===== src/rtl/dds_wave_gen.sv =====
// Multi-mode DDS waveform source: phase accumulator with wrap-aligned tuning
// update, waveform shaper, saturating gain stage, offset-binary DAC output.
module dds_wave_gen #(
    parameter int unsigned ACC_W   = 24,
    parameter int unsigned OUT_W   = 14,
    parameter int unsigned PHASE_W = 8,
    parameter int unsigned AMP_W   = 8,
    parameter int unsigned DUTY_W  = 8
) (
    input  logic               clk,
    input  logic               rst_n,
    input  logic               en,
    input  logic               sync,
    input  logic [ACC_W-1:0]   freq,
    input  logic [PHASE_W-1:0] phase,
    input  logic               freq_ld,
    input  logic [1:0]         mode,
    input  logic [AMP_W-1:0]   amp,
    input  logic [DUTY_W-1:0]  duty,
    output logic [OUT_W-1:0]   dac_out,
    output logic               out_valid,
    output logic               wrap,
    output logic               upd_pend
);

    localparam int unsigned S_W   = OUT_W + 1;
    localparam int unsigned P_W   = S_W + AMP_W + 1;
    localparam int unsigned SH    = AMP_W - 1;
    localparam int unsigned PH_SH = ACC_W - PHASE_W;
    localparam int unsigned U_SH  = ACC_W - OUT_W;
    localparam int unsigned D_SH  = OUT_W - DUTY_W;

    localparam logic [OUT_W-1:0]        MID       = OUT_W'(2**(OUT_W-1));
    localparam logic signed [S_W-1:0]   MID_S     = S_W'(2**(OUT_W-1));
    localparam logic signed [S_W-1:0]   MID_M1_S  = S_W'(2**(OUT_W-1) - 1);
    localparam logic signed [S_W-1:0]   NEG_MID_S = -MID_S;
    localparam logic signed [P_W-1:0]   MID_P     = P_W'(2**(OUT_W-1));
    localparam logic signed [P_W-1:0]   MAX_P     = P_W'(2**OUT_W - 1);

    localparam logic [1:0] MODE_SAW_UP = 2'b00;
    localparam logic [1:0] MODE_SAW_DN = 2'b01;
    localparam logic [1:0] MODE_TRI    = 2'b10;

    // Stage 0 state
    logic [ACC_W-1:0]   acc_q, acc_d;
    logic [ACC_W-1:0]   freq_act_q, freq_act_d;
    logic [PHASE_W-1:0] phase_act_q, phase_act_d;
    logic [ACC_W-1:0]   freq_pend_q, freq_pend_d;
    logic [PHASE_W-1:0] phase_pend_q, phase_pend_d;
    logic               upd_pend_q, upd_pend_d;
    logic               wrap_q, wrap_d;

    // Pipeline state
    logic signed [S_W-1:0] s1_q, s1_d;
    logic                  valid1_q, valid1_d;
    logic signed [P_W-1:0] prod_q, prod_d;
    logic                  valid2_q, valid2_d;
    logic [OUT_W-1:0]      dac_out_q, dac_out_d;
    logic                  out_valid_q, out_valid_d;

    logic [ACC_W:0]        sum_c;
    logic                  apply_c;
    logic [ACC_W-1:0]      pw_c;
    logic [OUT_W-1:0]      u_c;
    logic [OUT_W-1:0]      tri_c;
    logic signed [P_W-1:0] y_c;
    logic signed [P_W-1:0] o_c;
    logic [OUT_W-1:0]      sat_c;

    assign sum_c = {1'b0, acc_q} + {1'b0, freq_act_q};

    // Accumulator, wrap pulse and shadowed tuning update
    always_comb begin
        acc_d        = acc_q;
        freq_act_d   = freq_act_q;
        phase_act_d  = phase_act_q;
        freq_pend_d  = freq_pend_q;
        phase_pend_d = phase_pend_q;
        upd_pend_d   = upd_pend_q;
        wrap_d       = sync | (en & sum_c[ACC_W]);
        apply_c      = wrap_d | ~en;

        if (sync) begin
            acc_d = '0;
        end else if (en) begin
            acc_d = sum_c[ACC_W-1:0];
        end

        if (freq_ld) begin
            freq_pend_d  = freq;
            phase_pend_d = phase;
        end

        // A load on an apply edge bypasses pending so active never lags a cycle
        if (apply_c) begin
            freq_act_d  = freq_ld ? freq  : freq_pend_q;
            phase_act_d = freq_ld ? phase : phase_pend_q;
            upd_pend_d  = 1'b0;
        end else if (freq_ld) begin
            upd_pend_d = 1'b1;
        end
    end

    // Stage 1: phase word and waveform shape
    always_comb begin
        pw_c     = acc_q + (ACC_W'(phase_act_q) << PH_SH);
        u_c      = OUT_W'(pw_c >> U_SH);
        tri_c    = u_c[OUT_W-1] ? ~{u_c[OUT_W-2:0], 1'b0} : {u_c[OUT_W-2:0], 1'b0};
        s1_d     = '0;
        valid1_d = en;
        case (mode)
            MODE_SAW_UP: s1_d = signed'({1'b0, u_c}) - MID_S;
            MODE_SAW_DN: s1_d = MID_M1_S - signed'({1'b0, u_c});
            MODE_TRI:    s1_d = signed'({1'b0, tri_c}) - MID_S;
            default:     s1_d = (u_c < (OUT_W'(duty) << D_SH)) ? MID_M1_S : NEG_MID_S;
        endcase
    end

    // Stage 2: full-width signed product with zero-extended gain
    always_comb begin
        prod_d   = P_W'(s1_q) * P_W'(signed'({1'b0, amp}));
        valid2_d = valid1_q;
    end

    // Stage 3: rescale, recentre on mid-scale and clamp to the DAC range
    always_comb begin
        y_c   = prod_q >>> SH;
        o_c   = y_c + MID_P;
        sat_c = o_c[OUT_W-1:0];
        if (o_c[P_W-1]) begin
            sat_c = '0;
        end else if (o_c > MAX_P) begin
            sat_c = '1;
        end
        dac_out_d   = valid2_q ? sat_c : MID;
        out_valid_d = valid2_q;
    end

    always_ff @(posedge clk or negedge rst_n) begin
        if (!rst_n) begin
            acc_q        <= '0;
            freq_act_q   <= '0;
            phase_act_q  <= '0;
            freq_pend_q  <= '0;
            phase_pend_q <= '0;
            upd_pend_q   <= 1'b0;
            wrap_q       <= 1'b0;
            s1_q         <= '0;
            valid1_q     <= 1'b0;
            prod_q       <= '0;
            valid2_q     <= 1'b0;
            dac_out_q    <= MID;
            out_valid_q  <= 1'b0;
        end else begin
            acc_q        <= acc_d;
            freq_act_q   <= freq_act_d;
            phase_act_q  <= phase_act_d;
            freq_pend_q  <= freq_pend_d;
            phase_pend_q <= phase_pend_d;
            upd_pend_q   <= upd_pend_d;
            wrap_q       <= wrap_d;
            s1_q         <= s1_d;
            valid1_q     <= valid1_d;
            prod_q       <= prod_d;
            valid2_q     <= valid2_d;
            dac_out_q    <= dac_out_d;
            out_valid_q  <= out_valid_d;
        end
    end

    assign dac_out   = dac_out_q;
    assign out_valid = out_valid_q;
    assign wrap      = wrap_q;
    assign upd_pend  = upd_pend_q;

endmodule


===== config.mk =====
export PLATFORM = ihp-sg13g2
export DESIGN_NAME = dds_wave_gen
export DESIGN_NICKNAME = d
export VERILOG_FILES = /design/src/rtl/dds_wave_gen.sv
export SDC_FILE = /design/constraint.sdc
export NUM_CORES = 1
export LEC_CHECK = 0
export BUFFER_PORTS_ARGS = -buffer_cell sg13g2_buf_2
export CORE_MARGIN = 35
export CORE_UTILIZATION = 63
export DETAILED_ROUTE_END_ITERATION = 12
export GPL_ROUTABILITY_DRIVEN = 0
export PLACE_DENSITY = 0.83
export SYNTH_ARGS = -nofsm -noshare
export SYNTH_HDL_FRONTEND = slang
export SYNTH_SLANG_ARGS = --single-unit

===== constraint.sdc =====
create_clock -name clk -period 3 [get_ports clk]
set_input_delay 0.15 -clock clk [delete_from_list [all_inputs] [get_ports clk]]
set_output_delay 0.15 -clock clk [all_outputs]
set_load 0.005 [all_outputs]

---- After elaboration in Yosys (flattened, before gate mapping) ----
Cells that the tools add are included.
cells by class
  add/subtract/negate cells ............... 6
  $mul .................................... 1
  eq/ne operators ......................... 2
  reduce and logical (&&, ||, !) cells .... 3
  order comparisons ....................... 2
  bitwise logic cells ..................... 5
  mux-type cells .......................... 12
operators with widths
  cell                    count
  $mux 24                 3
  $mux 14                 4
  $pmux 15 s3             1
  $sub 14x14->15 const B  2
  $add 24x24->25          1
  $add 24x24->24          1
  $mul 15x9->24           1
  $add 17x15->18 const B  1
  $gt 18x15->1 const B    1
  $mux 15                 1
  $sub 13x14->15 const A  1
  $lt 14x14->1            1
  $not 14->14             1
  $mux 8                  1
  $reduce_bool 2->1       2
  $eq 2x1->1 const B      1
  $eq 2x2->1 const B      1
  $logic_not 2->1         1
  $mux 1                  2
  $or 1x1->1              2
  $and 1x1->1             1
  $not 1->1               1
word-level totals
  output and inout port bits .............. 17
  logic and storage cells ................. 44
  register bits ........................... 146
  input port bits ......................... 55

---- Longest topological paths before layout ----
Gate-level depths: netlist of run 1.
  depth after elaboration ................. 5
  depth in mapped cells ................... 24
  mapped depth without buffers ............ 17

---- Worst setup path after synthesis of run 1 ----
OpenSTA, ideal clock, no wires.
  path kind ............................... reg2reg
  start ................................... reg s1_q[4]
  end ..................................... reg prod_q[17]
  path buffers ............................ 7
  library setup time ...................... 127 ps
  stages on the path, launching flop included .. 24
  period minus slack after synthesis ...... 2708 ps
  required time ........................... 2873 ps
  slack ................................... 292 ps
  data arrival time ....................... 2581 ps
  cells stage by stage .................... dfrbpq_1 > buf_8 > buf_16 > nand2_1 > xor2_1 > xnor2_1 > xnor2_1 > buf_1 > xnor2_1 > xnor2_1 > and2_1 > buf_1 > or2_1 > buf_1 > a21o_1 > a221oi_1 > or2_1 > buf_8 > nand3b_1 > buf_4 > a21o_1 > a221oi_1 > o21ai_1 > xnor2_1
between the ends
  longest elaborated chain between the ends .. 1
ends and longest elaborated chain
  item                    line  source
  from (decl)             54    logic signed [S_W-1:0] s1_q, s1_d;
  from (signal assigned)  148   s1_q <= '0;
  from (signal assigned)  162   s1_q <= s1_d;
  $mul 15x9->24           121   prod_d = P_W'(s1_q) * P_W'(signed'({1'b0, amp}));
  via prod_d[17]          56    logic signed [P_W-1:0] prod_q, prod_d;
  to (signal assigned)    164   prod_q <= prod_d;
  to (decl)               56
The timed path passes the listed nets, and every way through them passes these cells.
A chain may end at the register's enable or synchronous reset.

---- Worst setup path after layout of run 1 ----
  start ................................... reg freq_act_q[0]
  end ..................................... reg acc_q[20]
between the ends
  longest elaborated chain between the ends .. 3
ends and longest elaborated chain
  item                    line  source
  from (decl)             46    logic [ACC_W-1:0] freq_act_q, freq_act_d;
  from (signal assigned)  156   freq_act_q <= freq_act_d;
  $add 24x24->25          70    assign sum_c = {1'b0, acc_q} + {1'b0, freq_act_q};
  $mux 24                 85    end else if (en) begin
  $mux 24                 83    if (sync) begin
  to (signal assigned)    141   acc_q <= '0;
  to (signal assigned)    155   acc_q <= acc_d;
  to (decl)               45    logic [ACC_W-1:0] acc_q, acc_d;
Every way passes these cells. The select of a mux whose other input is x is not followed.

==> flow_metrics.env, run 1 <==
export IMPL_critPathCaptureType="flip-flop"
export IMPL_finalSetupViolCount=24
export IMPL_floorplan_initialDensity=0.651
export IMPL_critical_path_top_cell_by_count="sg13g2_buf_1"
export IMPL_run_status="finished with violations"
export IMPL_layout_nets=1890
export IMPL_routedLengthmetal2_mm=25.1
export IMPL_io_buffers=71
export IMPL_path_clk_slew_ns=0.03
export IMPL_final_min_clock_period_ns=3.06
export IMPL_worstPathArrival_ns=3.29
export IMPL_critical_path_slowest_cell="sg13g2_o21ai_1"
export IMPL_ys_dominant_reg_cell="sg13g2_dfrbpq_1"
export IMPL_grt_usage=0.0829
export IMPL_worst_hold_slack_ns=0.0673
export IMPL_timing_hold_violations_final=0
export IMPL_drt_pre_antenna_iters=5
export IMPL_syn_nets=1671
export IMPL_synthesis_yosys_warnings=1
export IMPL_slew_limit_headroom=0.834
export IMPL_die_area_sq_um=66200
export IMPL_register_bit_total_from_synthesis=136
export IMPL_max_cap_violations=0
export IMPL_global_route_wire_length_before_repair_mm=67.0
export IMPL_detail_route_wirelength_mm=47.6
export IMPL_wl_metal4_mm=4.32
export IMPL_postSynthCellCount=1616
export IMPL_timing_final_ws_setup_ns=-0.0589
export IMPL_synth_largest_type_area_fraction=0.302
export IMPL_worst_hold_startpoint="freq_ld"
export IMPL_final_max_slew_viol_count=0
export IMPL_ff2ff_path_depth=26
export IMPL_hp_class="in -> reg"
export IMPL_grt_pass1_vias=10700
export IMPL_vias_per_std_cell=6.48
export IMPL_io_pins=72
export IMPL_detailroute_via_count=11900
export IMPL_layout_common_cells="200 x sg13g2_buf_1, 194 x sg13g2_nand2_1, 164 x sg13g2_xnor2_1, 142 x sg13g2_nor2_1, 136 x sg13g2_o21ai_1"
export IMPL_post_synth_instance_area_sq_um=22100
export IMPL_die_height_um=257
export IMPL_grt_start_max_net_pins=17
export IMPL_layout_drive_gt1_share=0.112
export IMPL_cp_slowest_stage_delay_ns=0.23
export IMPL_final_antenna_net_count=0
export IMPL_htree_levels=5
export IMPL_critical_path_peak_fanout=4
export IMPL_worst_slew_pin_slew_ns=0.417
export IMPL_place_detailed_hpwl_mm=30.2
export IMPL_coreArea_sq_um=34000
export IMPL_layout_cells_most_common="sg13g2_buf_1"
export IMPL_initial_antenna_violation_count=0
export IMPL_cts_made_buffers=49
export IMPL_num_rows=48
export IMPL_tritoncts_num_sinks=136
export IMPL_fanout_violations=1
export IMPL_layout_filler_cells=1470
export IMPL_synthesis_area_per_instance_sq_um=13.7
export IMPL_crit_required_ns=3.23
export IMPL_fin_util=0.736
export IMPL_route_detailed_wl_per_inst_um=25.9
export IMPL_layout_area_overhead_vs_synth_pct=13.1
export IMPL_violations="max-fanout violations, negative setup slack"
export IMPL_tap_cell_count=0
export IMPL_max_clock_freq_mhz=327
export IMPL_tritoncts="built"
export IMPL_grt_setup_unrepaired="yes"
export IMPL_timing_hold_worst_path_depth=2
export IMPL_worst_setup_path_startpoint="freq_act_q[0]"
export IMPL_drc=0
export IMPL_timing_worst_setup_path_type="reg -> reg"
export IMPL_clk_tree_root_cell="sg13g2_buf_8"
export IMPL_x_dimension_of_the_die_um=257
export IMPL_metal3WireLength_mm=18.1
export IMPL_synth_area_leaders="sg13g2_dfrbpq_1 30%, sg13g2_xnor2_1 11%, sg13g2_nand2_1 6.4%"
export IMPL_fin_crit_sh=1.02
export IMPL_synth_seq_area_share=0.302
export IMPL_start_kind="flip-flop"
export IMPL_synth_top_cell_by_area="sg13g2_dfrbpq_1"
export IMPL_ys_types=36
export IMPL_insertion_delay_ns=0.38
export IMPL_detail_route_iter0_violations=902
export IMPL_antenna_cells_inserted=0
export IMPL_grt_ovfl_total=0
export IMPL_ctsLongestPathBuffers=3
export IMPL_final_setup_skew_ns=0.0214
export IMPL_timing_rr_start="freq_act_q[0]"
[worst max-delay path: cells and delay by family, from the launching register on]
kind / cells / cell delay (ns)
AO/OA/AOI/OAI: 8 / 1.31
buffers and inverters: 14 / 0.95
AND/OR/NAND/NOR: 3 / 0.32
flip-flops: 1 / 0.20
XOR/XNOR: 1 / 0.12
[synthesized netlist by cell type, drive strengths merged (51+ instances only)]
cell type,number
buf,175
xor2,63
nand2,202
a21oi,114
mux2,66
nand2b,51
inv,52
xnor2,164
dfrbpq,136
o21ai,136
nor2,149
[timing repair]
item                                    in CTS  in global routing
hold buffers                                28                  6
hold endpoints to repair                    31                  8
resized for setup                            0                 60
endpoints found under the setup margin      23                 42
pin swaps                                    5                 52
setup buffers                                3                 83
[state kept, by name, indices dropped and copies added (netlist names)]
| register | cells |
|---|---|
| out_valid_d | 1 |
| prod_q | 15 |
| phase_act_q | 8 |
| freq_act_q | 24 |
| dac_out | 14 |
| wrap | 1 |
| out_valid | 1 |
| phase_pend_q | 8 |
| acc_q | 24 |
| valid1_q | 1 |
| upd_pend | 1 |
| freq_pend_q | 24 |
| s1_q | 14 |
[kinds of logic after synthesis]
group,synth area share
AO/OA/AOI/OAI,0.149
XOR/XNOR,0.149
buffers and inverters,0.103
flip-flops,0.302
multiplexers,0.0542
AND/OR/NAND/NOR,0.243
[final cells by class]
class / instances / area (sq um) / area share
flip-flops and latches: 136 / 6680 / 0.267
inverters: 52 / 283 / 0.0113
clock buffers: 49 / 1500 / 0.0602
clock inverters: 8 / 43.5 / 0.00174
repair buffers: 343 / 3200 / 0.128
multi-input cells: 1253 / 13300 / 0.531
[metal layers]
metal	up-vias	share of wire	track usage
Metal5	-	0.00036	0
Metal4	6	0.091	0.00123
Metal1	5879	-	-
Metal3	656	0.38	0.120
Metal2	5389	0.53	0.221
[path summary, 6_finish.rpt]
path                            slack, ns              end
worst max register to register      -0.06        acc_q[20]
min in group asynchronous            0.38         acc_q[4]
worst min-delay path                 0.07  freq_pend_q[12]
worst min register to register       0.24      out_valid_d
worst max-delay path                -0.06        acc_q[20]
max in group asynchronous            1.61  freq_pend_q[11]
[metrics by stage]
stage                     cells  setup WS (ns)  setup TNS (ns)  cell area (sq um)
after CTS                  1752        0.00625               0              24000
after detailed placement   1664        -0.0182         -0.0361              21900
after floorplan            1616          0.292               0              22100
final                      1841        -0.0589          -0.370              25000
after global routing       1841         -0.315           -9.56              25000
after global placement     1664         0.0937               0              21900
Power of run 1 is not shown: default switching activity piles up to over one toggle a cycle in this logic, so the estimate is an artifact.
==> run 2: changes to the inputs <==
==> constraint.sdc (replaced) <==
create_clock -name clk -period 3.31 [get_ports clk]
set_input_delay 0.1655 -clock clk [delete_from_list [all_inputs] [get_ports clk]]
set_output_delay 0.1655 -clock clk [all_outputs]
set_load 0.005 [all_outputs]
==> run 2 against run 1 <==
  * The flow finishes with violations (max-fanout violations)
  * Setup slack better by 0.19 ns
  * Sequential cell count unchanged
  * Design area down 4.7%
  * Sequential share of layout area up 1.2 points
  * Clock-buffer cell count unchanged
  * Critical path type unchanged
==> flow_metrics.env, run 2 (synthesis gave the netlist of run 1 again) <==
export IMPL_drt_pre_antenna_iters=4
export IMPL_timing_worst_setup_path_type="reg -> reg"
export IMPL_fin_crit_sh=0.960
export IMPL_fanout_violations=1
export IMPL_global_route_wire_length_before_repair_mm=64.5
export IMPL_wl_metal4_mm=1.95
export IMPL_max_clock_freq_mhz=315
export IMPL_tap_cell_count=0
export IMPL_layout_filler_cells=1553
export IMPL_grt_usage=0.0789
export IMPL_hp_class="in -> reg"
export IMPL_die_height_um=257
export IMPL_insertion_delay_ns=0.37
export IMPL_gr_max_usage_layer="Metal2"
export IMPL_grt_pass1_vias=10500
export IMPL_worst_r2r_setup_slack_ns=0.13
export IMPL_slew_limit_headroom=0.829
export IMPL_floorplan_initialDensity=0.651
export IMPL_critical_path_peak_fanout=7
export IMPL_ff_latch_area_sq_um=6660
export IMPL_tritoncts="built"
export IMPL_place_detailed_hpwl_mm=29.6
export IMPL_initial_antenna_violation_count=0
export IMPL_metal3WireLength_mm=16.4
export IMPL_layout_top_registers="acc_q (24), freq_act_q (24), freq_pend_q (24)"
export IMPL_die_area_sq_um=66200
export IMPL_layout_nets=1786
export IMPL_grt_start_max_net_pins=17
export IMPL_timing_hold_violations_final=0
export IMPL_drc=0
export IMPL_detail_route_wirelength_mm=40.6
export IMPL_worst_slew_pin_slew_ns=0.428
export IMPL_layout_drive_gt1_share=0.0904
export IMPL_metal3_track_usage_gr=0.115
export IMPL_layout_cells_most_common="sg13g2_nand2_1"
export IMPL_clk_tree_root_cell="sg13g2_buf_8"
export IMPL_final_antenna_net_count=0
export IMPL_vias_per_std_cell=6.26
export IMPL_io_pins=72
export IMPL_layout_common_cells="196 x sg13g2_nand2_1, 164 x sg13g2_xnor2_1, 144 x sg13g2_nor2_1, 136 x sg13g2_o21ai_1, 136 x sg13g2_dfrbpq_1"
export IMPL_detailroute_via_count=10900
export IMPL_run_status="finished with violations"
export IMPL_antenna_cells_inserted=0
export IMPL_worstPathArrival_ns=3.43
export IMPL_global_route_usage_metal2=0.207
export IMPL_route_detailed_wl_per_inst_um=23.4
export IMPL_worst_hold_slack_ns=0.0382
export IMPL_detail_route_iter0_violations=729
export IMPL_path_clk_slew_ns=0.03
export IMPL_critPathCaptureType="flip-flop"
export IMPL_finalSetupViolCount=0
export IMPL_tritoncts_num_sinks=136
export IMPL_routedLengthmetal2_mm=22.3
export IMPL_num_rows=48
export IMPL_violations="max-fanout violations"
export IMPL_max_cap_violations=0
export IMPL_final_min_clock_period_ns=3.18
export IMPL_layout_area_overhead_vs_synth_pct=7.84
export IMPL_globalRoutemetal4Util=0.00338
export IMPL_ctsLongestPathBuffers=3
export IMPL_multiInputGateArea_sq_um=13200
export IMPL_final_max_slew_viol_count=0
export IMPL_final_setup_skew_ns=0.0170
export IMPL_coreArea_sq_um=34000
export IMPL_io_buffers=71
export IMPL_cts_made_buffers=49
export IMPL_fin_util=0.702
export IMPL_x_dimension_of_the_die_um=257
export IMPL_htree_levels=5
export IMPL_start_kind="flip-flop"
export IMPL_crit_required_ns=3.56
export IMPL_grt_ovfl_total=0
run 2: path summary, 6_finish.rpt:
check | endpoint | startpoint | depth (start not counted)
worst max-delay path | freq_act_q[21] | freq_act_q[0] | 19
worst min-delay path | freq_pend_q[13] | freq[13] | 2
worst min register to register | out_valid_d | valid1_q | 0
worst max register to register | freq_act_q[21] | freq_act_q[0] | 19
min in group asynchronous | freq_pend_q[7] | rst_n | 2
max in group asynchronous | acc_q[21] | rst_n | 6
run 2: what timing repair did:
action / CTS / global route
endpoints found under the hold margin: 31 / 0
setup buffers: 0 / 15
resized for setup: 0 / 8
endpoints found under the setup margin: 0 / 33
hold buffers: 27 / 0
run 2: worst max-delay path, cell delays in order (launching register included):
cell and delay, ns:
sg13g2_dfrbpq_1 0.20, sg13g2_a21o_1 0.15, sg13g2_a221oi_1 0.19, sg13g2_o21ai_1 0.16, sg13g2_a221oi_1 0.26, sg13g2_a221oi_1 0.22, sg13g2_o21ai_1 0.21, sg13g2_a21oi_2 0.12
sg13g2_nor2_2 0.10, sg13g2_o21ai_1 0.12, sg13g2_o21ai_1 0.15, sg13g2_o21ai_1 0.14, sg13g2_a21oi_1 0.12, sg13g2_nor2_2 0.10, sg13g2_o21ai_1 0.09, sg13g2_nand2_2 0.12
sg13g2_nor2_2 0.14, sg13g2_buf_4 0.17, sg13g2_buf_1 0.13, sg13g2_mux2_1 0.18
run 2: cell type report:
class                      instances  share of cell area
timing repair buffer             239              0.0909
multi-input combinational       1253               0.553
sequential                       136               0.280
clock inverter                     8             0.00183
clock buffer                      49              0.0631
inverter                          52              0.0119
run 2: routing by layer:
metal   up-vias  share of wire
Metal1     5662              -
Metal2     4867           0.55
Metal3      338           0.40
Metal4        0          0.048
Metal5        -              0
run 2: through the flow:
step / worst slack (ns) / setup TNS [ns] / cell area (sq um) / std cells
floorplan: 0.602 / 0 / 22100 / 1616
global placement: 0.217 / 0 / 21700 / 1638
detailed placement: 0.0637 / 0 / 21700 / 1638
CTS: 0.0460 / 0 / 23700 / 1722
global route: -0.0426 / -0.550 / 23800 / 1737
finish: 0.132 / 0 / 23800 / 1737
Power of run 2 is left out for the same reason.
==> run 3: changes to the inputs <==
--- a/config.mk
+++ b/config.mk
@@ -5,6 +5,7 @@
 export SDC_FILE = /design/constraint.sdc
 export NUM_CORES = 1
 export LEC_CHECK = 0
+export ABC_AREA = 1
 export BUFFER_PORTS_ARGS = -buffer_cell sg13g2_buf_2
 export CORE_MARGIN = 35
 export CORE_UTILIZATION = 63
==> run 3 against run 2 <==
  * Utilization increased by 2.1 points
  * Via count fell by 6.9%
  * Hold slack improved by 0.0035 ns
  * Synthesized cell count fell by 2.8%
  * First-iteration DRC count is 24% lower
  * The flow still finishes with violations (max-fanout violations)
  * Synthesized area is 9.5% lower
  * Cell count hardly changed
  * Highest routed layer is now Metal5
  * Setup slack improved by 0.22 ns
  * Die area is 7.0% lower
  * Routed wire length is 8.7% lower
==> flow_metrics.env, run 3 <==
export IMPL_tritoncts="built"
export IMPL_ctsLongestPathBuffers=3
export IMPL_run_status="finished with violations"
export IMPL_synth_largest_type_area_fraction=0.333
export IMPL_critical_path_depth=31
export IMPL_critical_path_top_cell_by_count="sg13g2_nand2_2"
export IMPL_post_synth_top_count_cell="sg13g2_nand2_1"
export IMPL_die_height_um=248
export IMPL_layout_area_overhead_vs_synth_pct=11.9
export IMPL_grt_setup_unrepaired="no"
export IMPL_postSynthCellCount=1570
export IMPL_hp_class="in -> async"
export IMPL_io_pins=72
export IMPL_htree_levels=5
export IMPL_cp_num_buf_inv=3
export IMPL_final_max_slew_viol_count=0
export IMPL_slew_limit_headroom=0.840
export IMPL_grt_start_max_net_pins=17
export IMPL_drc=0
export IMPL_critical_path_top_delay_family="simple AND/OR/NAND/NOR gates"
export IMPL_worstPathArrival_ns=3.20
export IMPL_total_of_hold_buffers_inserted_after_clock_tree_synthesis=20
export IMPL_critical_path_peak_fanout=8
export IMPL_start_kind="flip-flop"
export IMPL_max_cap_violations=0
export IMPL_ys_types=29
export IMPL_x_dimension_of_the_die_um=248
export IMPL_synth_seq_area_share=0.333
export IMPL_num_rows=46
export IMPL_place_detailed_hpwl_mm=27.9
export IMPL_insertion_delay_ns=0.38
export IMPL_timing_critical_path_to="freq_act_q[12]"
export IMPL_worst_r2r_setup_slack_ns=0.35
export IMPL_post_synth_instance_area_sq_um=20000
export IMPL_synth_area_leaders="sg13g2_dfrbpq_1 33%, sg13g2_nand2_1 14%, sg13g2_xnor2_1 6.8%"
export IMPL_initial_antenna_violation_count=0
export IMPL_violations="max-fanout violations"
export IMPL_worst_setup_path_startpoint="freq_act_q[0]"
export IMPL_final_setup_tns_ns=0
export IMPL_register_bit_total_from_synthesis=136
export IMPL_cts_made_buffers=49
export IMPL_layout_nets=1785
export IMPL_detailroute_via_count=10100
export IMPL_tap_cell_count=0
export IMPL_cp_slowest_stage_delay_ns=0.20
export IMPL_io_buffers=71
export IMPL_layout_top_registers="acc_q (24), freq_act_q (24), freq_pend_q (24)"
export IMPL_antenna_cells_inserted=0
export IMPL_layout_cells_most_common="sg13g2_nand2_1"
export IMPL_final_antenna_net_count=0
export IMPL_grt_usage=0.0777
export IMPL_syn_nets=1625
export IMPL_synth_top_cell_by_area="sg13g2_dfrbpq_1"
export IMPL_route_detailed_wl_per_inst_um=21.3
export IMPL_layout_drive_gt1_share=0.113
export IMPL_post_cts_resized=0
export IMPL_ys_dominant_reg_cell="sg13g2_dfrbpq_1"
export IMPL_synthesis_yosys_warnings=1
export IMPL_ff2ff_path_depth=31
export IMPL_drt_pre_antenna_iters=5
export IMPL_netlist_top_cells_count="379 x sg13g2_nand2_1, 192 x sg13g2_inv_1, 136 x sg13g2_dfrbpq_1, 109 x sg13g2_nand3_1, 93 x sg13g2_xnor2_1"
export IMPL_finalSetupViolCount=0
export IMPL_grt_pass1_vias=9698
export IMPL_critical_path_slowest_cell="sg13g2_dfrbpq_1"
export IMPL_die_area_sq_um=61600
export IMPL_timing_rr_start="freq_act_q[0]"
export IMPL_detail_route_wirelength_mm=37.1
export IMPL_post_cts_repair_setup_buffers=0
export IMPL_critPathCaptureType="flip-flop"
export IMPL_coreArea_sq_um=31000
export IMPL_tritoncts_num_sinks=136
export IMPL_layout_common_cells="379 x sg13g2_nand2_1, 200 x sg13g2_inv_1, 136 x sg13g2_dfrbpq_1, 109 x sg13g2_nand3_1, 93 x sg13g2_xnor2_1"
export IMPL_worst_slew_pin_slew_ns=0.402
export IMPL_fin_crit_sh=0.895
export IMPL_vias_per_std_cell=5.83
export IMPL_final_min_clock_period_ns=2.96
export IMPL_detail_route_iter0_violations=556
export IMPL_crit_required_ns=3.55
export IMPL_grt_ovfl_total=0
export IMPL_layout_filler_cells=1429
export IMPL_path_clk_slew_ns=0.03
export IMPL_max_clock_freq_mhz=338
export IMPL_r2r_end="freq_act_q[12]"
export IMPL_global_route_wire_length_before_repair_mm=58.9
export IMPL_timing_hold_violations_final=0
export IMPL_synthesis_area_per_instance_sq_um=12.7
export IMPL_clk_tree_root_cell="sg13g2_buf_8"
export IMPL_timing_worst_setup_path_type="reg -> reg"
export IMPL_fanout_violations=1
export IMPL_floorplan_initialDensity=0.646
export IMPL_final_setup_skew_ns=0.0185
-- run 3: cell count changes after synthesis, sizes merged, moves of 21 or more --
cell / previous run / this run
a221oi: 25 / 3
nand3: 19 / 109
a21oi: 114 / 67
a22oi: 32 / 11
o21ai: 136 / 92
inv: 52 / 194
mux2: 66 / 32
xnor2: 164 / 93
nor2: 149 / 93
buf: 175 / 64
or2: 28 / 4
nor2b: 41 / 16
nand2: 202 / 447
-- run 3: worst min path at each step --
| stage | startpoint | to | depth (start not counted) |
|---|---|---|---|
| 6_report | rst_n | out_valid_d | 1 |
| 3_3_place_gp | valid1_q | out_valid_d | 0 |
| 4_1_cts | freq[2] | freq_pend_q[2] | 2 |
| 2_1_floorplan | valid1_q | out_valid_d | 0 |
| 5_1_grt | freq[8] | freq_pend_q[8] | 2 |
| 3_5_place_dp | valid1_q | out_valid_d | 0 |
-- run 3: per-layer routing --
layer | track usage | wire (um) | up-vias
Metal3 | 0.111 | 14300 | 301
Metal4 | 0.000486 | 1730 | 2
Metal1 | - | - | 5394
Metal2 | 0.210 | 21000 | 4422
Metal5 | 0 | 14 | -
-- run 3: kinds of logic after synthesis --
logic type | Yosys count | share of synthesized area
flops | 136 | 0.333
buf+inv | 258 | 0.0971
mux | 32 | 0.0290
simple gates | 774 | 0.319
xor+xnor | 174 | 0.126
compound gates | 196 | 0.0949
-- run 3: final cells by class --
class	count	area, sq um	area share
Clock buffer	49	1500	0.0673
Clock inverter	8	43.5	0.00195
Inverter	194	1060	0.0474
Multi-Input combinational cell	1176	11400	0.509
Sequential cell	136	6660	0.298
Timing Repair Buffer	173	1710	0.0763
-- run 3: stage by stage --
stage | std cells | util | instance area (sq um) | worst slack, ns | hold slack, ns
floorplan | 1570 | - | 20000 | 1.01 | 0.184
global placement | 1646 | 0.655 | 20300 | 0.589 | 0.187
detailed placement | 1646 | 0.655 | 20300 | 0.488 | 0.198
CTS | 1723 | 0.715 | 22200 | 0.460 | 0.000877
global route | 1736 | 0.722 | 22400 | 0.0554 | 0.00601
finish | 1736 | 0.722 | 22400 | 0.348 | 0.0417
Power of run 3 is left out for the same reason.
